Note: the PDK is modified. The flow below ran on ASAP7 with modified .lib files, in which the cells' delays, pin capacitances and power were randomly rescaled. The results are therefore not those of the original ASAP7. The other PDK files (.lef, .gds, wire RC) are unchanged.

===== config.mk =====
export PLATFORM = asap7
export DESIGN_NAME = conv_window_feeder_flat
export DESIGN_NICKNAME = d
export VERILOG_FILES = /design/src/rtl/conv_window_feeder_if.sv /design/src/rtl/conv_window_feeder.sv /design/src/flat_wrapper.sv
export SDC_FILE = /design/constraint.sdc
export NUM_CORES = 1
export LEC_CHECK = 0
export BUFFER_PORTS_ARGS = -buffer_cell BUFx4_ASAP7_75t_R
export CELL_PAD_IN_SITES_DETAIL_PLACEMENT = 1
export CELL_PAD_IN_SITES_GLOBAL_PLACEMENT = 2
export CORE_ASPECT_RATIO = 2
export CORE_UTILIZATION = 33
export CORNER = WC
export CTS_BUF_LIST = BUFx4_ASAP7_75t_R
export CTS_CLUSTER_SIZE = 8
export DETAILED_ROUTE_END_ITERATION = 10
export PLACE_DENSITY = 0.8
export SLEW_MARGIN = 20
export SYNTH_ARGS = -nofsm -noshare
export SYNTH_HDL_FRONTEND = slang
export SYNTH_SLANG_ARGS = --single-unit
export WC_NLDM_LIB_FILES = /design/modified/asap7sc7p5t_AO_RVT_SS_nldm_211120.lib /design/modified/asap7sc7p5t_INVBUF_RVT_SS_nldm_220122.lib /design/modified/asap7sc7p5t_OA_RVT_SS_nldm_211120.lib /design/modified/asap7sc7p5t_SIMPLE_RVT_SS_nldm_211120.lib /design/modified/asap7sc7p5t_SEQ_RVT_SS_nldm_220123.lib

===== constraint.sdc =====
# times in ps, capacitances in fF
create_clock -name clk -period 1580 [get_ports clk]
set_input_delay 237 -clock clk [delete_from_list [all_inputs] [get_ports clk]]
set_output_delay 237 -clock clk [all_outputs]
set_load 0.5 [all_outputs]

===== src/rtl/conv_window_feeder_if.sv =====
// Window-feeder bus bundle: image-buffer read port plus the window valid/ready stream.
// master = feeder side, slave = buffer/consumer side.
interface conv_window_feeder_if #(
  parameter int unsigned DATA_SIZE = 16,
  parameter int unsigned ADDR_SIZE = 10,
  parameter int unsigned K         = 5
) ();

  logic [ADDR_SIZE-1:0]     bufAddr;
  logic [DATA_SIZE-1:0]     bufData;
  logic [K*K*DATA_SIZE-1:0] window;
  logic                     windowValid;
  logic                     windowReady;
  logic [5:0]               outRow;
  logic [5:0]               outCol;

  modport master (
    output bufAddr,
    input  bufData,
    output window,
    output windowValid,
    input  windowReady,
    output outRow,
    output outCol
  );

  modport slave (
    input  bufAddr,
    output bufData,
    input  window,
    input  windowValid,
    output windowReady,
    input  outRow,
    input  outCol
  );

endinterface


===== src/rtl/conv_window_feeder.sv =====
// Walks an N x N image in the buffer with a KxK stride-1 window, fetching every tap per
// position and presenting the flattened window over a valid/ready handshake.
module conv_window_feeder #(
  parameter int unsigned DATA_SIZE = 16,
  parameter int unsigned ADDR_SIZE = 10,
  parameter int unsigned MAX_IMG   = 32,
  parameter int unsigned K         = 5
) (
  input  logic                        clk,
  input  logic                        rst,
  input  logic                        start,
  input  logic [5:0]                  imgSize,
  output logic                        busy,
  output logic                        done,
  conv_window_feeder_if.master        bus
);

  localparam int unsigned Taps      = K * K;
  localparam int unsigned CntW      = $clog2(Taps + 1);
  localparam int unsigned IdxW      = $clog2(K);
  localparam int unsigned WinW      = Taps * DATA_SIZE;
  localparam int unsigned AddrFullW = ADDR_SIZE + 1;

  typedef enum logic [1:0] {StIdle, StFetch, StEmit, StDone} state_e;

  state_e                 state_q, state_d;
  logic [5:0]             n_q, n_d;
  logic [5:0]             last_q, last_d;     // outDim - 1
  logic [5:0]             r_q, r_d;
  logic [5:0]             c_q, c_d;
  logic [CntW-1:0]        cnt_q, cnt_d;       // edges spent in the current fetch
  logic [IdxW-1:0]        ti_q, ti_d;         // row/col of the tap currently on bufAddr
  logic [IdxW-1:0]        tj_q, tj_d;
  logic [ADDR_SIZE-1:0]   addr_q, addr_d;
  logic [WinW-1:0]        win_q, win_d;
  logic [5:0]             n_clamp;
  logic                   launch;

  // Full address formed one bit wider than the buffer, then truncated.
  function automatic logic [ADDR_SIZE-1:0] tap_addr(input logic [5:0]      r,
                                                    input logic [5:0]      c,
                                                    input logic [IdxW-1:0] i,
                                                    input logic [IdxW-1:0] j,
                                                    input logic [5:0]      n);
    logic [AddrFullW-1:0] a;
    a = (AddrFullW'(r) + AddrFullW'(i)) * AddrFullW'(n) + AddrFullW'(c) + AddrFullW'(j);
    return a[ADDR_SIZE-1:0];
  endfunction

  always_comb begin
    state_d = state_q;
    n_d     = n_q;
    last_d  = last_q;
    r_d     = r_q;
    c_d     = c_q;
    cnt_d   = cnt_q;
    ti_d    = ti_q;
    tj_d    = tj_q;
    addr_d  = addr_q;
    win_d   = win_q;
    launch  = 1'b0;
    n_clamp = (imgSize > 6'(MAX_IMG)) ? 6'(MAX_IMG) : imgSize;

    unique case (state_q)
      StIdle: begin
        if (start) begin
          n_d = n_clamp;
          if (n_clamp < 6'(K)) begin
            state_d = StDone;
          end else begin
            last_d = n_clamp - 6'(K);
            r_d    = '0;
            c_d    = '0;
            launch = 1'b1;
          end
        end
      end

      StFetch: begin
        // Data for the tap issued two edges ago lands in slot cnt_q - 1.
        for (int t = 0; t < int'(Taps); t++) begin
          if (cnt_q == CntW'(t + 1)) begin
            win_d[t*DATA_SIZE +: DATA_SIZE] = bus.bufData;
          end
        end
        if (cnt_q == CntW'(Taps)) begin
          state_d = StEmit;
        end else begin
          cnt_d = cnt_q + CntW'(1);
          if (cnt_q < CntW'(Taps - 1)) begin
            if (tj_q == IdxW'(K - 1)) begin
              tj_d = '0;
              ti_d = ti_q + IdxW'(1);
            end else begin
              tj_d = tj_q + IdxW'(1);
            end
            addr_d = tap_addr(r_q, c_q, ti_d, tj_d, n_q);
          end
        end
      end

      StEmit: begin
        if (bus.windowReady) begin
          if (c_q < last_q) begin
            c_d    = c_q + 6'(1);
            launch = 1'b1;
          end else if (r_q < last_q) begin
            c_d    = '0;
            r_d    = r_q + 6'(1);
            launch = 1'b1;
          end else begin
            state_d = StDone;
          end
        end
      end

      StDone: state_d = StIdle;

      default: state_d = StIdle;
    endcase

    // A new position puts its tap 0 on the bus at the same edge that selects it.
    if (launch) begin
      state_d = StFetch;
      cnt_d   = '0;
      ti_d    = '0;
      tj_d    = '0;
      addr_d  = tap_addr(r_d, c_d, '0, '0, n_d);
    end
  end

  always_ff @(posedge clk) begin
    if (rst) begin
      state_q <= StIdle;
      n_q     <= '0;
      last_q  <= '0;
      r_q     <= '0;
      c_q     <= '0;
      cnt_q   <= '0;
      ti_q    <= '0;
      tj_q    <= '0;
      addr_q  <= '0;
      win_q   <= '0;
    end else begin
      state_q <= state_d;
      n_q     <= n_d;
      last_q  <= last_d;
      r_q     <= r_d;
      c_q     <= c_d;
      cnt_q   <= cnt_d;
      ti_q    <= ti_d;
      tj_q    <= tj_d;
      addr_q  <= addr_d;
      win_q   <= win_d;
    end
  end

  assign bus.bufAddr     = addr_q;
  assign bus.window      = win_q;
  assign bus.windowValid = (state_q == StEmit);
  assign bus.outRow      = r_q;
  assign bus.outCol      = c_q;
  assign busy            = (state_q != StIdle);
  assign done            = (state_q == StDone);

endmodule


===== src/flat_wrapper.sv =====
// flat-port wrapper written by rule: the top's interface ports become plain ports
module conv_window_feeder_flat 
#(
  parameter int unsigned DATA_SIZE = 16,
  parameter int unsigned ADDR_SIZE = 10,
  parameter int unsigned MAX_IMG   = 32,
  parameter int unsigned K         = 5
)
  (clk, rst, start, imgSize, busy, done, bus_bufAddr, bus_bufData, bus_window, bus_windowValid, bus_windowReady, bus_outRow, bus_outCol);
  conv_window_feeder_if #(.DATA_SIZE(DATA_SIZE), .ADDR_SIZE(ADDR_SIZE), .K(K)) bus_i ();
  input  logic clk;
  input  logic rst;
  input  logic start;
  input  logic [5:0] imgSize;
  output logic busy;
  output logic done;
  output wire logic [$bits(bus_i.bufAddr)-1:0] bus_bufAddr;
  input wire logic [$bits(bus_i.bufData)-1:0] bus_bufData;
  output wire logic [$bits(bus_i.window)-1:0] bus_window;
  output wire logic [$bits(bus_i.windowValid)-1:0] bus_windowValid;
  input wire logic [$bits(bus_i.windowReady)-1:0] bus_windowReady;
  output wire logic [$bits(bus_i.outRow)-1:0] bus_outRow;
  output wire logic [$bits(bus_i.outCol)-1:0] bus_outCol;
  assign bus_bufAddr = bus_i.bufAddr;
  assign bus_i.bufData = bus_bufData;
  assign bus_window = bus_i.window;
  assign bus_windowValid = bus_i.windowValid;
  assign bus_i.windowReady = bus_windowReady;
  assign bus_outRow = bus_i.outRow;
  assign bus_outCol = bus_i.outCol;
  conv_window_feeder #(.DATA_SIZE(DATA_SIZE), .ADDR_SIZE(ADDR_SIZE), .MAX_IMG(MAX_IMG), .K(K)) u_core (.clk(clk), .rst(rst), .start(start), .imgSize(imgSize), .busy(busy), .done(done), .bus(bus_i));
endmodule

===== asap7_excerpts/config.mk =====
# Excerpt of asap7/config.mk
# A value set with ?= is a default, which the design's own settings replace.
export DONT_USE_CELLS          = *x1p*_ASAP7* *xp*_ASAP7*
export DONT_USE_CELLS          += SDF* ICG*
export PLACE_DENSITY ?= 0.60
export MIN_ROUTING_LAYER       ?= M2
export MIN_CLK_ROUTING_LAYER   ?= M4
export MAX_ROUTING_LAYER       ?= M7

===== asap7_excerpts/tech.lef =====
# Excerpt of asap7/lef/asap7_tech_1x_201209.lef
LAYER M1
  TYPE ROUTING ;
  DIRECTION VERTICAL ;
  PITCH 0.036 ;
  WIDTH 0.018 ;
END M1
LAYER M2
  TYPE ROUTING ;
  DIRECTION HORIZONTAL ;
  WIDTH 0.018 ;
  PITCH 0.045 0.036 ;
END M2
LAYER M3
  TYPE ROUTING ;
  DIRECTION VERTICAL ;
  PITCH 0.036 ;
  WIDTH 0.018 ;
END M3
LAYER M4
  TYPE ROUTING ;
  DIRECTION HORIZONTAL ;
  PITCH 0.048 ;
  WIDTH 0.024 ;
END M4
LAYER M5
  TYPE ROUTING ;
  DIRECTION VERTICAL ;
  PITCH 0.048 ;
  WIDTH 0.024 ;
END M5
LAYER M6
  TYPE ROUTING ;
  DIRECTION HORIZONTAL ;
  PITCH 0.064 ;
  WIDTH 0.032 ;
END M6
LAYER M7
  TYPE ROUTING ;
  DIRECTION VERTICAL ;
  PITCH 0.064 ;
  WIDTH 0.032 ;
  TYPE ROUTING ;
  DIRECTION VERTICAL ;
END M7
# Excerpt of asap7/lef/asap7sc7p5t_28_R_1x_220121a.lef
SITE asap7sc7p5t
  CLASS CORE ;
  SIZE 0.054 BY 0.270 ;
END asap7sc7p5t

===== asap7_excerpts/setRC.tcl =====
# Excerpt of asap7/setRC.tcl
# kohm/um and fF/um, for estimates until the routed wires are extracted.
set_layer_rc -layer M2 -resistance 4.62311E-02 -capacitance 1.84542E-01
set_layer_rc -layer M3 -resistance 3.63251E-02 -capacitance 1.53955E-01
set_layer_rc -layer M4 -resistance 2.03083E-02 -capacitance 1.89434E-01
set_layer_rc -layer M5 -resistance 1.93005E-02 -capacitance 1.71593E-01
set_layer_rc -layer M6 -resistance 1.18619E-02 -capacitance 1.76146E-01
set_layer_rc -layer M7 -resistance 1.25311E-02 -capacitance 1.47030E-01
set_wire_rc -signal -resistance 3.23151E-02 -capacitance 1.73323E-01
set_wire_rc -clock -resistance 5.13971E-02 -capacitance 1.44549E-01

===== asap7_excerpts/modified/cells.lib =====
/* Modified .lib (not the original ASAP7 values) */
/* An excerpt, not the whole library; the values are the modified ones that the flow read. Cells:
   for some kinds of gate, the type with the most total area after synthesis of the first run. It
   also covers part of the worst setup path after layout of the first run. Delay tables are given
   for some arcs of that path, cut to the rows and columns near its slews and loads. Where several
   tables fit an arc's edges, the slowest sets its delay; tables that set no delay on this path are
   left out. The other tables are samples, cut to their first index points. Units and nominal
   conditions, the same in each file, are given once. Everything else is left out. */
/* /design/modified/asap7sc7p5t_AO_RVT_SS_nldm_211120.lib (modified) */
library (asap7sc7p5t_AO_RVT_SS_nldm_211120) {
  delay_model : table_lookup;
  capacitive_load_unit (1,ff);
  leakage_power_unit : "1pW";
  time_unit : "1ps";
  voltage_unit : "1V";
  input_threshold_pct_fall : 50;
  input_threshold_pct_rise : 50;
  nom_voltage : 0.63;
  output_threshold_pct_fall : 50;
  output_threshold_pct_rise : 50;
  slew_lower_threshold_pct_fall : 10;
  slew_lower_threshold_pct_rise : 10;
  slew_upper_threshold_pct_fall : 90;
  slew_upper_threshold_pct_rise : 90;
  lu_table_template (delay_template_7x7_x1) {
    variable_1 : input_net_transition;
    variable_2 : total_output_net_capacitance;
  }
  cell (AO21x1_ASAP7_75t_R) {
    area : 0.08748;
    leakage_power () {
      value : 989.253;
    }
    pin (Y) {
      direction : output;
      function : "(A1 * A2) + (B)";
      timing () {
        related_pin : "A2";
        timing_sense : positive_unate;
        timing_type : combinational;
        cell_fall (delay_template_7x7_x1) {
          index_1 ("10, 20, 40");
          index_2 ("0.72, 1.44");
          values ( \
            "32.1985, 37.151", \
            "35.3175, 40.2584", \
            "41.5284, 46.4038" \
          );
        }
      }
    }
    pin (A1) {
      direction : input;
      capacitance : 0.601972;
    }
    pin (A2) {
      direction : input;
      capacitance : 0.618055;
    }
    pin (B) {
      direction : input;
      capacitance : 0.619095;
    }
  }
}
/* /design/modified/asap7sc7p5t_INVBUF_RVT_SS_nldm_220122.lib (modified) */
library (asap7sc7p5t_INVBUF_RVT_SS_nldm_211120) {
  lu_table_template (delay_template_7x7_x1) {
    variable_1 : input_net_transition;
    variable_2 : total_output_net_capacitance;
  }
  power_lut_template (power_template_7x7_x1) {
    variable_1 : input_transition_time;
    variable_2 : total_output_net_capacitance;
  }
  cell (BUFx2_ASAP7_75t_R) {
    area : 0.0729;
    leakage_power () {
      value : 1848.18;
    }
    pin (Y) {
      direction : output;
      function : "A";
    }
    pin (A) {
      direction : input;
      capacitance : 0.390005;
    }
  }
  cell (BUFx6f_ASAP7_75t_R) {
    area : 0.1458;
    pin (Y) {
      direction : output;
      function : "A";
      timing () {
        related_pin : "A";
        timing_sense : positive_unate;
        timing_type : combinational;
        cell_fall (delay_template_7x7_x1) {
          index_1 ("40, 80");
          index_2 ("2.88, 5.76");
          values ( \
            "43.1834, 47.3064", \
            "55.443, 59.876" \
          );
        }
      }
    }
    pin (A) {
      direction : input;
      capacitance : 0.861815;
    }
  }
  cell (INVx1_ASAP7_75t_R) {
    area : 0.04374;
    leakage_power () {
      value : 693.015;
    }
    pin (Y) {
      direction : output;
      function : "!A";
      timing () {
        related_pin : "A";
        timing_sense : negative_unate;
        timing_type : combinational;
        cell_fall (delay_template_7x7_x1) {
          index_1 ("20, 40, 80");
          index_2 ("1.44, 2.88");
          values ( \
            "19.1622, 26.9272", \
            "26.1222, 35.4359", \
            "35.8029, 48.8709" \
          );
        }
      }
      internal_power () {
        related_pin : "A";
        rise_power (power_template_7x7_x1) {
          index_1 ("5, 10, 20");
          index_2 ("0.72, 1.44");
          values ( \
            "0.11793, 0.119751", \
            "0.114559, 0.117154", \
            "0.110696, 0.112491" \
          );
        }
      }
    }
    pin (A) {
      direction : input;
      capacitance : 0.538252;
    }
  }
}
/* /design/modified/asap7sc7p5t_OA_RVT_SS_nldm_211120.lib (modified) */
library (asap7sc7p5t_OA_RVT_SS_nldm_211120) {
  lu_table_template (delay_template_7x7_x1) {
    variable_1 : input_net_transition;
    variable_2 : total_output_net_capacitance;
  }
  power_lut_template (power_template_7x7_x1) {
    variable_1 : input_transition_time;
    variable_2 : total_output_net_capacitance;
  }
  cell (OA211x2_ASAP7_75t_R) {
    area : 0.11664;
    leakage_power () {
      value : 1234.6;
    }
    pin (Y) {
      direction : output;
      function : "(A1 * B * C) + (A2 * B * C)";
      internal_power () {
        related_pin : "C";
        when : "(!A1 * A2 * B)";
        rise_power (power_template_7x7_x1) {
          index_1 ("5, 10, 20");
          index_2 ("1.44, 2.88, 5.76");
          values ( \
            "0.1269, 0.130225, 0.134953", \
            "0.126303, 0.129638, 0.13441", \
            "0.125252, 0.128852, 0.133558" \
          );
        }
      }
    }
    pin (A1) {
      direction : input;
      capacitance : 0.524921;
    }
    pin (A2) {
      direction : input;
      capacitance : 0.558427;
    }
    pin (B) {
      direction : input;
      capacitance : 0.423333;
    }
    pin (C) {
      direction : input;
      capacitance : 0.435181;
    }
  }
  cell (OAI22x1_ASAP7_75t_R) {
    area : 0.1458;
    pin (Y) {
      direction : output;
      function : "(!A1 * !A2) + (!B1 * !B2)";
      timing () {
        related_pin : "A2";
        timing_sense : negative_unate;
        timing_type : combinational;
        when : "(!A1 * B1 * !B2)";
        cell_rise (delay_template_7x7_x1) {
          index_1 ("10, 20, 40");
          index_2 ("0.72, 1.44, 2.88");
          values ( \
            "14.9674, 19.3774, 27.8766", \
            "17.5662, 21.8899, 30.4677", \
            "22.2353, 27.4082, 36.0284" \
          );
        }
      }
    }
    pin (A1) {
      direction : input;
      capacitance : 1.14419;
    }
    pin (A2) {
      direction : input;
      capacitance : 1.30476;
    }
    pin (B1) {
      direction : input;
      capacitance : 1.0442;
    }
    pin (B2) {
      direction : input;
      capacitance : 1.20463;
    }
  }
}
/* /design/modified/asap7sc7p5t_SIMPLE_RVT_SS_nldm_211120.lib (modified) */
library (asap7sc7p5t_SIMPLE_RVT_SS_nldm_211120) {
  lu_table_template (delay_template_7x7_x1) {
    variable_1 : input_net_transition;
    variable_2 : total_output_net_capacitance;
  }
  cell (AND2x2_ASAP7_75t_R) {
    area : 0.08748;
    leakage_power () {
      value : 1332.49;
    }
    pin (Y) {
      direction : output;
      function : "(A * B)";
      timing () {
        related_pin : "A";
        timing_sense : positive_unate;
        timing_type : combinational;
        cell_rise (delay_template_7x7_x1) {
          index_1 ("5, 10");
          index_2 ("1.44, 2.88");
          values ( \
            "25.7818, 30.9513", \
            "27.081, 32.2479" \
          );
        }
      }
    }
    pin (A) {
      direction : input;
      capacitance : 0.434071;
    }
    pin (B) {
      direction : input;
      capacitance : 0.475676;
    }
  }
  cell (FAx1_ASAP7_75t_R) {
    area : 0.20412;
    leakage_power () {
      value : 1523.26;
    }
    pin (CON) {
      direction : output;
      function : "(!A * !B) + (!A * !CI) + (!B * !CI)";
      timing () {
        related_pin : "CI";
        timing_sense : negative_unate;
        timing_type : combinational;
        when : "(!A * B)";
        cell_rise (delay_template_7x7_x1) {
          index_1 ("10, 20, 40");
          index_2 ("0.72, 1.44, 2.88");
          values ( \
            "34.2927, 45.4272, 67.1459", \
            "37.4551, 48.5978, 70.4256", \
            "44.646, 55.6224, 77.6719" \
          );
        }
      }
    }
    pin (SN) {
      direction : output;
      function : "(A * B * !CI) + (A * !B * CI) + (!A * B * CI) + (!A * !B * !CI)";
    }
    pin (A) {
      direction : input;
      capacitance : 1.69823;
    }
    pin (B) {
      direction : input;
      capacitance : 1.85817;
    }
    pin (CI) {
      direction : input;
      capacitance : 1.41006;
    }
  }
  cell (NAND2x1_ASAP7_75t_R) {
    area : 0.08748;
    leakage_power () {
      value : 907.711;
    }
    pin (Y) {
      direction : output;
      function : "(!A) + (!B)";
      timing () {
        related_pin : "A";
        timing_sense : negative_unate;
        timing_type : combinational;
        cell_rise (delay_template_7x7_x1) {
          index_1 ("5, 10, 20");
          index_2 ("0.72, 1.44");
          values ( \
            "13.2847, 17.497", \
            "14.7439, 18.9924", \
            "17.8835, 22.1063" \
          );
        }
      }
    }
    pin (A) {
      direction : input;
      capacitance : 0.841658;
    }
    pin (B) {
      direction : input;
      capacitance : 0.841244;
    }
  }
  cell (NOR2x1_ASAP7_75t_R) {
    area : 0.08748;
    leakage_power () {
      value : 892.67;
    }
    pin (Y) {
      direction : output;
      function : "(!A * !B)";
    }
    pin (A) {
      direction : input;
      capacitance : 0.808576;
    }
    pin (B) {
      direction : input;
      capacitance : 0.821862;
    }
  }
  cell (NOR2x2_ASAP7_75t_R) {
    area : 0.1458;
    pin (Y) {
      direction : output;
      function : "(!A * !B)";
      timing () {
        related_pin : "B";
        timing_sense : negative_unate;
        timing_type : combinational;
        cell_rise (delay_template_7x7_x1) {
          index_1 ("10, 20");
          index_2 ("1.44, 2.88");
          values ( \
            "13.0849, 17.6556", \
            "15.8442, 20.4063" \
          );
        }
      }
    }
    pin (A) {
      direction : input;
      capacitance : 1.55671;
    }
    pin (B) {
      direction : input;
      capacitance : 1.65741;
    }
  }
  cell (OR3x1_ASAP7_75t_R) {
    area : 0.08748;
    leakage_power () {
      value : 624.905;
    }
    pin (Y) {
      direction : output;
      function : "(A) + (B) + (C)";
    }
    pin (A) {
      direction : input;
      capacitance : 0.417376;
    }
    pin (B) {
      direction : input;
      capacitance : 0.388286;
    }
    pin (C) {
      direction : input;
      capacitance : 0.388682;
    }
  }
  cell (OR4x1_ASAP7_75t_R) {
    area : 0.10206;
    pin (Y) {
      direction : output;
      function : "(A) + (B) + (C) + (D)";
      timing () {
        related_pin : "D";
        timing_sense : positive_unate;
        timing_type : combinational;
        cell_fall (delay_template_7x7_x1) {
          index_1 ("10, 20, 40, 80");
          index_2 ("2.88, 5.76");
          values ( \
            "95.8702, 117.444", \
            "98.1922, 119.761", \
            "102.303, 123.871", \
            "109.526, 131.219" \
          );
        }
      }
    }
    pin (A) {
      direction : input;
      capacitance : 0.421031;
    }
    pin (B) {
      direction : input;
      capacitance : 0.387509;
    }
    pin (C) {
      direction : input;
      capacitance : 0.384448;
    }
    pin (D) {
      direction : input;
      capacitance : 0.398959;
    }
  }
  cell (XNOR2x2_ASAP7_75t_R) {
    area : 0.16038;
    leakage_power () {
      value : 1639.98;
    }
    pin (Y) {
      direction : output;
      function : "(A * B) + (!A * !B)";
    }
    pin (A) {
      direction : input;
      capacitance : 1.04654;
    }
    pin (B) {
      direction : input;
      capacitance : 0.996198;
    }
  }
  cell (XOR2x2_ASAP7_75t_R) {
    area : 0.16038;
    pin (Y) {
      direction : output;
      function : "(A * !B) + (!A * B)";
      timing () {
        related_pin : "B";
        timing_sense : positive_unate;
        timing_type : combinational;
        when : "!A";
        cell_fall (delay_template_7x7_x1) {
          index_1 ("20, 40, 80");
          index_2 ("1.44, 2.88");
          values ( \
            "37.223, 41.9555", \
            "41.4955, 46.2402", \
            "48.8587, 53.6898" \
          );
        }
      }
    }
    pin (A) {
      direction : input;
      capacitance : 0.982816;
    }
    pin (B) {
      direction : input;
      capacitance : 1.04534;
    }
  }
}
/* /design/modified/asap7sc7p5t_SEQ_RVT_SS_nldm_220123.lib (modified) */
library (asap7sc7p5t_SEQ_RVT_SS_nldm_220123) {
  lu_table_template (delay_template_7x7) {
    variable_1 : input_net_transition;
    variable_2 : total_output_net_capacitance;
  }
  power_lut_template (passive_power_template_7x1) {
    variable_1 : input_transition_time;
  }
  cell (DFFHQNx1_ASAP7_75t_R) {
    area : 0.2916;
    leakage_power () {
      value : 3148.24;
    }
    pin (QN) {
      direction : output;
      function : "IQN";
      timing () {
        related_pin : "CLK";
        timing_sense : non_unate;
        timing_type : rising_edge;
        cell_rise (delay_template_7x7) {
          index_1 ("20, 40");
          index_2 ("0.72, 1.44, 2.88");
          values ( \
            "104.877, 115.637, 133.28", \
            "114.463, 125.222, 142.865" \
          );
        }
      }
    }
    pin (CLK) {
      direction : input;
      capacitance : 0.464504;
      internal_power () {
        when : "(!D * !QN)";
        fall_power (passive_power_template_7x1) {
          index_1 ("5, 10");
          values ( \
            "0.306885, 0.305455" \
          );
        }
      }
    }
    pin (D) {
      direction : input;
      capacitance : 0.545715;
    }
    ff (IQN,IQNN) {
      clocked_on : "CLK";
      next_state : "!D";
    }
  }
}

(results with the modified .lib)
-- After elaboration in Yosys (flattened, before gate mapping)
Index checks and enable logic that the tools add are counted.
- flip-flop bits (word level): 447
- word-level logic and storage cells: 173
- output and inout bits: 425
- reductions and logical operators: 36
- bitwise logic cells: 2
- add/sub/neg operators: 10
- equality and inequality tests: 42
- magnitude comparators: 5
- muxes and demuxes: 41
- multiply operators: 2
- operators with widths (cell ; count):
    $mux 6 ; 13
    $reduce_and 2->1 ; 26
    $eq 5x5->1 const B ; 10
    $eq 5x4->1 const B ; 8
    $mux 10 ; 4
    $mux 3 ; 8
    $pmux 6 s2 ; 2
    $add 10x6->10 ; 2
    $eq 5x3->1 const B ; 4
    $add 6x1->6 const B ; 2
    $lt 6x6->1 ; 2
    $mux 2 ; 6
    $reduce_and 6->1 ; 2
    $mul 11x6->10 ; 1
    $add 10x3->10 ; 1
    $eq 5x2->1 const B ; 2
    $mul 6x6->10 ; 1
    $ne 3x1->1 const B ; 3
    $ne 3x2->1 const B ; 3
    $reduce_and 3->1 ; 3
    $ne 2x1->1 const B ; 4
    $pmux 2 s4 ; 1
    $add 6x3->7 ; 1
    $add 3x1->3 const B ; 2
    other kinds (16) ; 27

-- Longest topological paths before layout
Gate-level depths: netlist of the first run.
- depth after elaboration: 13
- depth in mapped cells: 34
- depth with buffers taken out: 31

-- Worst setup path before layout of the first run
No wires, ideal clock.
- kind: reg2reg
- from: register u_core.tj_q[0]
- to: register u_core.addr_q[9], in the netlist u_core.bus.bufAddr[9]
- path slack: -76.6 ps
- data arrival time: 1614.4 ps
- period minus slack after synthesis: 1656.6 ps
- stages on the path, launching flop included: 33
- data required time: 1537.8 ps
- cells stage by stage: DFFHQNx1 > INVx1 > OR4x1 > BUFx2 > AND3x1 > BUFx2 > FAx1 > INVx1 > FAx1 > OR3x1 > XNOR2x2 > OR2x2 > BUFx2 > FAx1 > FAx1 > INVx1 > FAx1 > INVx1 > FAx1 > INVx1 > FAx1 > INVx1 > FAx1 > INVx1 > FAx1 > INVx1 > FAx1 > XOR2x2 > XNOR2x2 > XNOR2x2 > XNOR2x2 > AO21x1 > OAI22x1
- cells in the longest elaborated chain, start to end: 13
- RTL lines (element ; RTL line ; source):
    start, declared ; conv_window_feeder.sv:33 ; logic [IdxW-1:0] tj_q, tj_d;
    start signal, assigned ; conv_window_feeder.sv:152 ; tj_q <= tj_d;
    $eq 3x3->1 ; conv_window_feeder.sv:91 ; if (tj_q == IdxW'(K - 1)) begin
    $mux 3 ; conv_window_feeder.sv:91 ;
    $mux 3 ; conv_window_feeder.sv:90 ; if (cnt_q < CntW'(Taps - 1)) begin
    $mux 3 ; conv_window_feeder.sv:86 ; if (cnt_q == CntW'(Taps)) begin
    $mux 3 ; conv_window_feeder.sv:64 ; unique case (state_q)
    $add 6x3->7 ; conv_window_feeder.sv:46 ; a = (AddrFullW'(r) + AddrFullW'(i)) * AddrFullW'(n) + AddrFullW'(c) + AddrFullW'(j);
    $mul 11x6->10 ; conv_window_feeder.sv:46 ;
    $add 10x6->10 ; conv_window_feeder.sv:46 ;
    $add 10x3->10 (*) ; conv_window_feeder.sv:46 ;
    $mux 10 (*) ; conv_window_feeder.sv:90 ;
    $mux 10 (*) ; conv_window_feeder.sv:86 ;
    $mux 10 (*) ; conv_window_feeder.sv:64 ;
    $mux 10 (*) ; conv_window_feeder.sv:123 ; if (launch) begin
    end signal, assigned ; conv_window_feeder.sv:153 ; addr_q <= addr_d;
    end, declared ; conv_window_feeder.sv:34 ; logic [ADDR_SIZE-1:0] addr_q, addr_d;
Every way passes the cells marked *; elsewhere a longest branch is shown, timed or not. The select of a mux whose other input is x is not followed.
A chain may end at the register's enable or synchronous reset.

-- Worst setup path in the final report of the first run
Ends and elaborated chain as after synthesis.

-- Cells and area after synthesis of the first run, for the excerpt's cell types
- instances and area (library cell ; count ; area of all instances (µm²)):
    DFFHQNx1 ; 447 ; 130.345
    OA211x2 ; 418 ; 48.756
    INVx1 ; 502 ; 21.957
    NAND2x1 ; 249 ; 21.783
    AO21x1 ; 218 ; 19.071
    BUFx2 ; 233 ; 16.986
    FAx1 ; 47 ; 9.594
    XNOR2x2 ; 51 ; 8.179
    AND2x2 ; 64 ; 5.599
    NOR2x1 ; 52 ; 4.549
    OR3x1 ; 31 ; 2.712
    XOR2x2 ; 15 ; 2.406
    OAI22x1 ; 11 ; 1.604
    BUFx6f ; 7 ; 1.021
    OR4x1 ; 9 ; 0.919
    types not in the excerpt (33) ; 159 ; 18.823
    all cells ; 2513 ; 314.301

-- Cell delays on the worst setup path of the routed design of the first run
With extracted wires. A load is pins plus wire; the timer also models wire resistance, so a delay can differ from the table's value at that load.
- kind: reg2reg
- launch clock arrival: 204.9 ps
- arcs (library cell ; arc ; edges ; wire delay to the input (ps) ; slew at the input (ps) ; load capacitance (fF) ; arc delay (ps) ; output arrival (ps)):
    DFFHQNx1 ; CLK to QN ; rise to rise ; 0.0 ; 29.2 ; 1.83 ; 124.8 ; 329.7
    INVx1 ; A to Y ; rise to fall ; 0.2 ; 63.1 ; 1.91 ; 35.4 ; 365.2
    OR4x1 ; D to Y ; fall to fall ; 0.2 ; 39.0 ; 3.29 ; 105.1 ; 470.5
    XOR2x2 ; B to Y ; fall to fall ; 0.3 ; 64.4 ; 2.63 ; 49.9 ; 520.7
    FAx1 ; B to CON ; fall to rise ; 0.2 ; 22.1 ; 0.67 ; 41.2 ; 562.0
    INVx1 ; A to Y ; rise to fall ; 0.0 ; 64.2 ; 1.44 ; 32.0 ; 594.1
    FAx1 ; CI to CON ; fall to rise ; 0.1 ; 33.5 ; 1.98 ; 61.5 ; 655.6
    FAx1 ; CON to SN ; rise to fall ; 0.0 ; 105.7 ; 0.89 ; 44.1 ; 699.7
    BUFx6f ; A to Y ; fall to fall ; 0.1 ; 59.3 ; 2.88 ; 49.0 ; 748.8
    NOR2x2 ; B to Y ; fall to rise ; 0.3 ; 17.0 ; 2.19 ; 17.3 ; 766.4
    XNOR2x2 ; A to Y ; rise to fall ; 0.3 ; 44.7 ; 1.13 ; 52.6 ; 819.4
    XNOR2x2 ; B to Y ; fall to rise ; 0.1 ; 15.2 ; 1.69 ; 39.3 ; 858.8
    [... 12 more ...] ; -- ; -- ; -- ; -- ; -- ; -- ; --
    INVx1 ; A to Y ; rise to fall ; 0.0 ; 69.1 ; 1.45 ; 33.2 ; 1396.9
    FAx1 ; CI to CON ; fall to rise ; 0.1 ; 34.9 ; 0.67 ; 42.0 ; 1439.0
    INVx1 ; A to Y ; rise to fall ; 0.0 ; 65.7 ; 1.48 ; 32.7 ; 1471.7
    FAx1 ; CI to CON ; fall to rise ; 0.1 ; 34.4 ; 0.60 ; 40.7 ; 1512.5
    INVx1 ; A to Y ; rise to fall ; 0.0 ; 63.2 ; 1.75 ; 34.2 ; 1546.7
    FAx1 ; A to CON ; fall to rise ; 0.1 ; 36.9 ; 1.13 ; 51.0 ; 1597.8
    XOR2x2 ; B to Y ; rise to rise ; 0.1 ; 113.4 ; 1.23 ; 46.3 ; 1644.2
    XNOR2x2 ; A to Y ; rise to fall ; 0.1 ; 17.5 ; 1.16 ; 45.9 ; 1690.2
    XNOR2x2 ; A to Y ; fall to rise ; 0.1 ; 14.6 ; 1.15 ; 38.2 ; 1728.5
    XNOR2x2 ; B to Y ; rise to fall ; 0.1 ; 14.9 ; 1.22 ; 45.5 ; 1774.1
    AO21x1 ; A2 to Y ; fall to fall ; 0.2 ; 15.2 ; 1.42 ; 38.6 ; 1812.8
    OAI22x1 ; A2 to Y ; fall to rise ; 0.1 ; 24.5 ; 0.69 ; 18.4 ; 1831.3
- data arrival time: 1831.4 ps
- data required time: 1757.8 ps
- path slack: -73.5 ps

(results with the modified .lib)
==> flow_summary.yaml, run 1 <==
placed_design:
  place_area_um2: 361.2
  portBuffers: 450
  dp_worst_setup_slack_ps: -118.8
  place.gp.congestion: 0.6157
  place_hpwl_um: 7304
sta:
  drv_slew: 0
  fmax_ghz: 0.6048
  finalCritPeriodShare_pct: 104.7
  clock_skew_ps: 21.45
  hold_viol: 0
  finalSetupViolations: 2
  fin_crit_ps: 1654
  worst_slack_ps: -73.54
  worstMarginPinSlew_ps: 258.0
  rsz0062_at_grt: "true"
  maxSlewHeadroom_pct: 19.36
global_routing:
  grt_max_degree: 102
  grt_pass1_wl_um: 14640
  grt_pass1_vias: 23030
  track_usage_pct: 11.10
  overflow: 0
final_layout:
  layout-drive-gt1-share_pct: 44.45
  syn2layout_area_growth_pct: 20.25
  seq_area_um2: 130.4
  antenna_cells: 0
  fillers: 5672
  nNetsFinal: 2967
  multi_input_area_um2: 142.8
  final_cell_area_um2: 377.9
synth:
  synth.most_common_cell: "INVx1"
  synth_area_um2: 314.3
  ys_ff_latch: 447
  seq_area_frac_synth_pct: 41.47
  netlist_instances: 2513
  avgSynthCellArea_um2: 0.1251
  yosysWarnings: 1
  async_flop_share_pct: 0
  synth.distinct_cells: 48
  synth_common_cells: "INVx1, DFFHQNx1, OA211x2, NAND2x1, BUFx2"
  ys_top_cells_by_area: "DFFHQNx1, OA211x2, INVx1, NAND2x1, AO21x1"
  synth_top_area_share_pct: 41.47
  synthFlopType: "DFFHQNx1"
  yosys.area.top_type: "DFFHQNx1"
  synth_fp_nets: 2586
power:
  totalPowerFinal_mw: 0.5101
  p_per_area_nw_per_um2: 1350
  p_leak_nw: 5548
  irDropWorstVdd_mv: 0.7109
clock_tree:
  clk_path_buf_depth: 3
  cts_tree: "built"
  clk_latency_ps: 207
  numCtsBuffers: 93
  clkTransAtPathRegs_ps: 32
  cts_htree_levels: 3
  cts_root_buf: "BUFx4"
  clkSinkCount: 447
  postCtsHoldBufs: 0
detailed_routing:
  num_vias: 24050
  dr.first_iter.drc_count: 584
  routed_via_density: 7.357
  ant_nets: 0
  wl_per_cell_um: 3.156
  drc: 0
  drt_pass1_iterations: 4
  drt_wl_total_um: 10320
setup_path:
  r2r-start: "u_core.tj_q[0]"
  rrSetupSlack_ps: -74
  worstSetupStartpointType: "flop"
  critPathSlowestCell: "DFFHQNx1"
  cp_data_arrival_time_ps: 1831
  cp_top_family: "adder cells"
  cp_num_cells: 32
  worstRegToRegCells: 32
  cp-startpoint: "u_core.tj_q[0]"
  worstSetupEndpoint: "u_core.bus.bufAddr[9]"
  cp.buffers_inverters: 10
  crit_path_end_kind: "flop"
  r2r_end: "u_core.bus.bufAddr[9]"
  crit_required_ps: 1758
  path_class: "reg2reg"
  cp_common_cell: "FAx1"
  slowest_delay_ps: 125
  crit_path_max_fanout: 4
floorplanning:
  fp.coreArea_um2: 946.0
  start_util_pct: 33.22
  core.rowCount: 161
  ios: 451
  fp.dieW_um: 23.82
  die_h_um: 45.64
  dieArea_um2: 1087
worst_hold_path:
  hold_class: "in2reg"
status:
  violations: "negative setup slack"
  status: "finished with violations"
run:
  drv_cap: 0
-- registers in the layout, summed over array words and instances, names as in the netlist --
signal	cells
u_core.bus.bufAddr	10
u_core.bus.outCol	6
u_core.bus.outRow	6
u_core.bus.window	400
u_core.cnt_q	5
u_core.last_q	6
u_core.n_q	6
u_core.state_q	2
u_core.ti_q	3
u_core.tj_q	3
-- per-layer routing --
layer / track usage [%] / routed length (µm)
M2: 21.06 / 3450
M3: 24.86 / 5456
M4: 4.041 / 944
M5: 3.659 / 461
M6: 0 / 2
M7: 0 / 2
-- cell type report --
cell class                      count  area share, %
Timing Repair Buffer              531          15.42
Clock inverter                     13         0.2199
Tap cell                          322          2.484
Multi-Input combinational cell   1312          37.77
Clock buffer                      135          3.646
Sequential cell                   447          34.49
Inverter                          509          5.964
-- worst min path at each step --
stage / start / endpoint / slack (ps) / cells after the start
finish: rst / u_core.state_q[0] / 76 / 2
global route: rst / u_core.state_q[0] / 41 / 2
CTS: rst / u_core.state_q[0] / 55 / 2
detailed placement: u_core.bus.window[313] / u_core.bus.window[313] / 141 / 2
global placement: u_core.bus.bufAddr[3] / u_core.bus.bufAddr[3] / 140 / 2
floorplan: u_core.tj_q[2] / u_core.tj_q[2] / 130 / 1
-- kinds of logic (layout without fill, tap and decap cells) --
family | count (synthesis) | in the layout | synth area share [%]
flip-flops | 447 | 447 | 41.47
adder cells (fa/ha/maj) | 59 | 59 | 3.553
XOR/XNOR | 68 | 68 | 3.479
AO/OA/AOI/OAI | 722 | 722 | 25.20
buffers and inverters | 754 | 1188 | 13.15
AND/OR/NAND/NOR | 463 | 463 | 13.15
-- what timing repair did --
action / CTS / global route
pin swaps: 4 / 7
endpoints found under the setup margin: 4 / 4
setup buffers: 5 / 1
gates resized for setup: 2 / 0
-- placed cells by master, fill, tap and decap left out, types with 4 or more instances in the layout --
master / n
AND2x2: 64
AND3x1: 16
AND4x1: 7
AO21x1: 218
AO221x1: 8
AO22x1: 4
AO31x2: 4
AOI21x1: 12
BUFx16f: 4
BUFx4: 585
BUFx6f: 75
DFFHQNx1: 446
FAx1: 47
INVx1: 501
INVx2: 14
MAJx2: 12
NAND2x1: 249
NOR2x1: 50
OA211x2: 418
OA21x2: 22
OAI21x1: 13
OAI22x1: 11
OR2x2: 23
OR3x1: 31
OR4x1: 9
XNOR2x2: 51
XOR2x2: 15
-- power breakdown --
group / internal (mW) / total [mW] / leakage [nW] / switching (mW)
Combinational: 0.0360 / 0.101 / 4200 / 0.0603
Clock: 0.119 / 0.217 / 229 / 0.0979
Sequential: 0.185 / 0.192 / 1120 / 0.00570
Total: 0.341 / 0.510 / 5550 / 0.164
-- through the flow --
stage	TNS [ps]	hold WS [ps]	util [%]	instances
after floorplan	-74.11	129.5	-	2513
after CTS	-123.8	54.55	39.79	3262
after detailed placement	-254.2	140.6	38.18	3111
after global placement	-141.0	139.7	38.18	3111
final	-88.94	76.37	39.95	3269
after global routing	-264.2	41.29	39.95	3269
Power figures use the tool's default switching activity.
==> run 2, diff against run 1 <==
- CELL_PAD_IN_SITES_DETAIL_PLACEMENT: 1 -> not set
- CELL_PAD_IN_SITES_GLOBAL_PLACEMENT: 2 -> not set
- CORE_UTILIZATION: 33 -> 51
- CTS_BUF_LIST: BUFx4_ASAP7_75t_R -> BUFx8_ASAP7_75t_R BUFx16f_ASAP7_75t_R
- PLACE_DENSITY: 0.8 -> 0.79
(results with the modified .lib)
==> run 2 against run 1 <==
Net effect:
- the run still ends with negative setup slack unresolved
- sequential share of layout area is 0.13 points lower
- hold slack improved by 39 ps
- non-clock buffer count shrank 16
- final cell count shrank 4.6%
- setup slack worse by 14 ps
- first-iteration DRC count is 7.5% higher
- count of clock-buffer cells in the layout shrank 74
- combinational power is 5% lower
- sequential power about the same
- via count fell by 0.41%
- critical path depth fell by 3
==> flow_summary.yaml, run 2 (synthesized netlist as in run 1, its figures left out) <==
setup_path:
  crit_required_ps: 1704
  cp.buffers_inverters: 8
  cp_common_cell: "FAx1"
  path_class: "reg2reg"
  worstRegToRegCells: 29
  r2r_end: "u_core.bus.bufAddr[9]"
  r2r-start: "u_core.tj_q[0]"
  rrSetupSlack_ps: -87
  crit_path_end_kind: "flop"
  cp_data_arrival_time_ps: 1791
  slowest_delay_ps: 121
  crit_path_max_fanout: 5
  cp_top_family: "adder cells"
  critPathSlowestCell: "DFFHQNx1"
  worstSetupStartpointType: "flop"
clock_tree:
  cts_htree_levels: 2
  cts_tree: "built"
  clk_latency_ps: 177
  numCtsBuffers: 61
  cts_root_buf: "BUFx8"
  clk_path_buf_depth: 3
  clkSinkCount: 447
  clkTransAtPathRegs_ps: 21
sta:
  finalSetupViolations: 1
  fin_crit_ps: 1667
  whs_ps: 115.2
  hold_viol: 0
  maxSlewHeadroom_pct: 24.03
  worst_slack_ps: -87.34
  drv_slew: 0
  finalCritPeriodShare_pct: 105.5
  clock_skew_ps: 23.52
  rsz0062_at_grt: "true"
  fmax_ghz: 0.5998
  worstMarginPinSlew_ps: 243.1
detailed_routing:
  wl_per_cell_um: 2.851
  route.m3.wl_um: 4627
  routed_via_density: 7.676
  wl_m2_um: 2787
  drc: 0
  ant_nets: 0
  drt_wl_total_um: 8894
  drt_pass1_iterations: 4
  dr.first_iter.drc_count: 628
  m4_length_um: 1026
  num_vias: 23950
placed_design:
  dp_worst_setup_slack_ps: -88.32
  portBuffers: 450
  place.gp.congestion: 0.6186
  dp_cells: 3029
  place_hpwl_um: 6203
floorplanning:
  fp.dieW_um: 19.55
  core.rowCount: 129
  fp.coreArea_um2: 609.4
  start_util_pct: 51.58
  dieArea_um2: 725.5
  ios: 451
  die_h_um: 37.11
final_layout:
  layout-drive-gt1-share_pct: 42.21
  fillers: 2947
  nNetsFinal: 2919
  multi_input_area_um2: 142.6
  layout_common_cells: "INVx1, BUFx4, DFFHQNx1"
  layout_commonest_cell: "INVx1"
  seq_area_um2: 130.4
  antenna_cells: 0
  largest_register_ffs: 400
  syn2layout_area_growth_pct: 20.72
  fin_cells: 3120
status:
  violations: "negative setup slack"
  status: "finished with violations"
global_routing:
  grt_max_degree: 111
  grt_pass1_vias: 21810
  track_usage_pct: 14.27
  grt_pass1_wl_um: 12960
  overflow: 0
run:
  drv_cap: 0
power:
  irDropWorstVdd_mv: 0.8450
  p_per_area_nw_per_um2: 1579
  totalPowerFinal_mw: 0.5992
  p_leak_nw: 5652
worst_hold_path:
  min_path_cells: 2
  min_from: "rst"
  hold_end: "u_core.state_q[0]"
  hold_class: "in2reg"
[run 2: cell types whose count changed in the layout (fill, tap and decap cells not counted), sizes merged]
cell | before | now
CKINVDC | 0 | 3
INV | 522 | 524
BUF | 666 | 576
[run 2: how the worst max path moves through the flow]
stage | from | slack [ps] | end | cells past startpoint
after floorplan | u_core.tj_q[0] | -74 | u_core.bus.bufAddr[9] | 32
after global placement | u_core.tj_q[0] | -38 | u_core.bus.bufAddr[9] | 29
after detailed placement | u_core.tj_q[0] | -88 | u_core.bus.bufAddr[9] | 29
after CTS | u_core.tj_q[0] | -95 | u_core.bus.bufAddr[9] | 29
after global routing | u_core.tj_q[0] | -151 | u_core.bus.bufAddr[9] | 29
final | u_core.tj_q[0] | -87 | u_core.bus.bufAddr[9] | 29
[run 2: through the flow]
stage,utilization (%),setup TNS (ps),area [µm²]
after global placement,58.54,-38.48,356.7
after floorplan,-,-74.11,314.3
after global routing,62.26,-200.4,379.4
after detailed placement,58.54,-88.32,356.7
after CTS,62.03,-95.12,378.0
final,62.26,-87.34,379.4
[run 2: where the power goes]
part           switching (mW)  internal, mW
combinational          0.0585        0.0333
sequential            0.00467         0.186
clock                   0.108         0.203
[run 2: timing repair]
action / CTS / global route
hold buffers: 0 / 0
gates resized for setup: 0 / 0
pin swaps: 11 / 9
endpoints found under the setup margin: 1 / 2
gates cloned: 0 / 0
setup buffers: 4 / 2
[run 2: area by class of cell]
type	instances	area share (%)
well taps	258	1.983
inverters	509	5.941
multi-input cells	1312	37.59
flip-flops and latches	447	34.36
repair buffers	515	14.66
clock buffers	61	4.965
clock inverters	18	0.4957
[run 2: per-layer routing]
layer	global-route usage (%)	up-vias	part of all wire [%]
M7	0	-	0
M6	0	0	0
M5	4.966	0	5.1
M4	4.579	331	12
M3	31.50	1842	52
M2	28.17	13110	31
M1	-	8671	-
[run 2: worst register-to-register path, delay by kind of cell, from the launching register on]
family	cells	stage delay (ps)
AO/OA/AOI/OAI	2	56
flip-flops	1	121
XOR/XNOR	6	284
adder cells (fa/ha/maj)	10	651
buffers and inverters	8	277
AND/OR/NAND/NOR	3	228
==> run 3, diff against run 2 <==
- ABC_AREA: not set -> 1
- REMOVE_ABC_BUFFERS: not set -> 1
(results with the modified .lib)
==> run 3 against run 2 <==
Net effect:
- the flow now finishes without violations
- power shrank 2.7%
- count of clock-buffer cells in the layout did not move
- synthesized cell count is 2.7% higher
==> flow_summary.yaml, run 3 <==
final_layout:
  fillers: 2957
  seq_area_um2: 130.3
  layout_commonest_cell: "INVx1"
  layout-drive-gt1-share_pct: 40.33
  layout_common_cells: "INVx1, NAND2x1, BUFx4"
  antenna_cells: 0
  nNetsFinal: 3010
  multi_input_area_um2: 147.5
  syn2layout_area_growth_pct: 19.87
  largest_register_ffs: 400
clock_tree:
  cts_htree_levels: 2
  clk_path_buf_depth: 3
  cts_root_buf: "BUFx8"
  clk_latency_ps: 174
  clkTransAtPathRegs_ps: 21
  cts_tree: "built"
  clkSinkCount: 447
  numCtsBuffers: 61
synth:
  ys_ff_latch: 447
  synthFlopType: "DFFHQNx1"
  yosys.area.top_type: "DFFHQNx1"
  synth.most_common_cell: "INVx1"
  seq_area_frac_synth_pct: 40.86
  synth_area_um2: 319.0
  synth.distinct_cells: 48
  synth_top_area_share_pct: 40.86
  yosysWarnings: 1
  netlist_instances: 2582
  ys_top_cells_by_area: "DFFHQNx1, OA211x2, NAND2x1, INVx1, BUFx2"
  avgSynthCellArea_um2: 0.1235
  synth_common_cells: "INVx1, NAND2x1, DFFHQNx1, OA211x2, BUFx2"
  async_flop_share_pct: 0
sta:
  hold_viol: 0
  worstMarginPinSlew_ps: 235.0
  fin_crit_ps: 1521
  finalSetupViolations: 0
  whs_ps: 130.2
  fmax_ghz: 0.6573
  rsz0062_at_grt: "false"
  drv_slew: 0
  maxSlewHeadroom_pct: 26.55
  finalCritPeriodShare_pct: 96.29
  clock_skew_ps: 19.48
global_routing:
  overflow: 0
  grt_pass1_vias: 21340
  grt_max_degree: 101
  track_usage_pct: 13.32
  grt_pass1_wl_um: 12280
detailed_routing:
  drt_pass1_iterations: 4
  drt_wl_total_um: 8362
  num_vias: 23440
  drc: 0
  wl_per_cell_um: 2.615
  dr.first_iter.drc_count: 480
  routed_via_density: 7.329
  ant_nets: 0
setup_path:
  critPathSlowestCell: "DFFHQNx1"
  r2r-start: "u_core.tj_q[2]"
  worstSetupEndpoint: "u_core.bus.bufAddr[9]"
  worstRegToRegCells: 33
  worstSetupStartpointType: "flop"
  slowest_delay_ps: 127
  cp-startpoint: "u_core.tj_q[2]"
  rrSetupSlack_ps: 59
  crit_required_ps: 1716
  crit_path_end_kind: "flop"
  cp_common_cell: "FAx1"
  cp_data_arrival_time_ps: 1657
  crit_path_max_fanout: 3
  r2r_end: "u_core.bus.bufAddr[9]"
  path_class: "reg2reg"
status:
  status: "finished, final reports clean"
power:
  irDropWorstVdd_mv: 0.8093
  p_comb_share_pct: 14.5
  p_leak_nw: 5678
  swShare_pct: 27.97
  power_frac_clock_pct: 52.4
  p_per_area_nw_per_um2: 1524
  p_switching_mw: 0.1630
  intPower_mw: 0.4141
  seqPwrFrac_pct: 33.2
  totalPowerFinal_mw: 0.5828
placed_design:
  portBuffers: 450
  place_hpwl_um: 6164
  place.gp.congestion: 0.5966
floorplanning:
  ios: 451
  start_util_pct: 51.62
  core.rowCount: 130
  die_h_um: 37.37
  fp.coreArea_um2: 617.9
  fp.dieW_um: 19.68
  dieArea_um2: 735.5
worst_hold_path:
  hold_class: "reg2reg"
run:
  drv_cap: 0
[run 3: logic make-up (layout without fill, tap and decap cells)]
kind of cell,Yosys count,after routing,share of synthesized area (%)
compound gates,518,518,18.68
xor+xnor,59,59,3.003
fa+ha+maj,51,51,3.172
buf+inv,767,1123,12.90
flops,447,447,40.86
simple gates,740,740,21.38
[run 3: worst max-delay path: cells and delay by family (launching register included)]
| kind | cells | cell delay [ps] |
|---|---|---|
| AO/OA/AOI/OAI | 2 | 38 |
| XOR/XNOR | 5 | 239 |
| adder cells (fa/ha/maj) | 10 | 571 |
| buffers and inverters | 11 | 373 |
| flip-flops | 1 | 127 |
| AND/OR/NAND/NOR | 5 | 133 |
[run 3: final cells by class]
| class | instances | area share (%) |
|---|---|---|
| Inverter | 568 | 6.719 |
| Timing Repair Buffer | 491 | 13.58 |
| Clock inverter | 3 | 0.1258 |
| Clock buffer | 61 | 4.927 |
| Sequential cell | 447 | 34.09 |
| Multi-Input combinational cell | 1368 | 38.58 |
| Tap cell | 260 | 1.983 |
[run 3: power groups by stage]
stage | sequential [mW] | clock [mW] | combinational, mW
after CTS | 0.193 | 0.307 | 0.0839
final | 0.193 | 0.305 | 0.0844
after global placement | 0.199 | 0 | 0.0828
after detailed placement | 0.199 | 0 | 0.0835
after global routing | 0.193 | 0.317 | 0.0878
after floorplan | 0.198 | 0 | 0.0599
[run 3: how the worst min path moves through the flow]
stage                          startpoint                    end  slack, ps  cells after the start
floorplan           u_core.bus.bufAddr[0]  u_core.bus.bufAddr[0]        118                      1
global placement           u_core.ti_q[0]         u_core.ti_q[0]        126                      2
detailed placement         u_core.ti_q[0]         u_core.ti_q[0]        129                      2
CTS                                   rst  u_core.bus.bufAddr[2]        120                      2
global route                          rst  u_core.bus.bufAddr[2]        123                      2
finish                     u_core.ti_q[0]         u_core.ti_q[0]        130                      2
[run 3: timing repair]
| item | CTS | global route |
|---|---|---|
| hold buffers | 0 | 0 |
| endpoints found under the hold margin | 0 | 0 |
| setup endpoints to repair | 1 | 1 |
| pin swaps | 1 | 1 |
| setup buffers | 1 | 2 |
| gates resized for setup | 0 | 1 |
[run 3: stage by stage]
step	util (%)	TNS [ps]	cell area (µm²)	instances	worst slack, ps
global route	61.88	0	382.3	3198	1.494
detailed placement	58.67	0	362.5	3131	11.81
finish	61.88	0	382.3	3198	58.68
CTS	61.82	0	382.0	3196	40.05
floorplan	-	-124015	303.5	2383	-405.2
global placement	58.67	0	362.5	3131	18.64
[run 3: routing by layer]
| metal | track usage, % | wire [µm] | share of wire (%) | up-vias |
|---|---|---|---|---|
| M1 | - | - | - | 8604 |
| M2 | 26.42 | 2592 | 31 | 12780 |
| M3 | 30.17 | 4440 | 53 | 1766 |
| M4 | 3.726 | 967 | 12 | 284 |
| M5 | 3.964 | 361 | 4.3 | 6 |
| M6 | 0 | 0 | 0 | 2 |
| M7 | 0 | 1 | 0.012 | - |
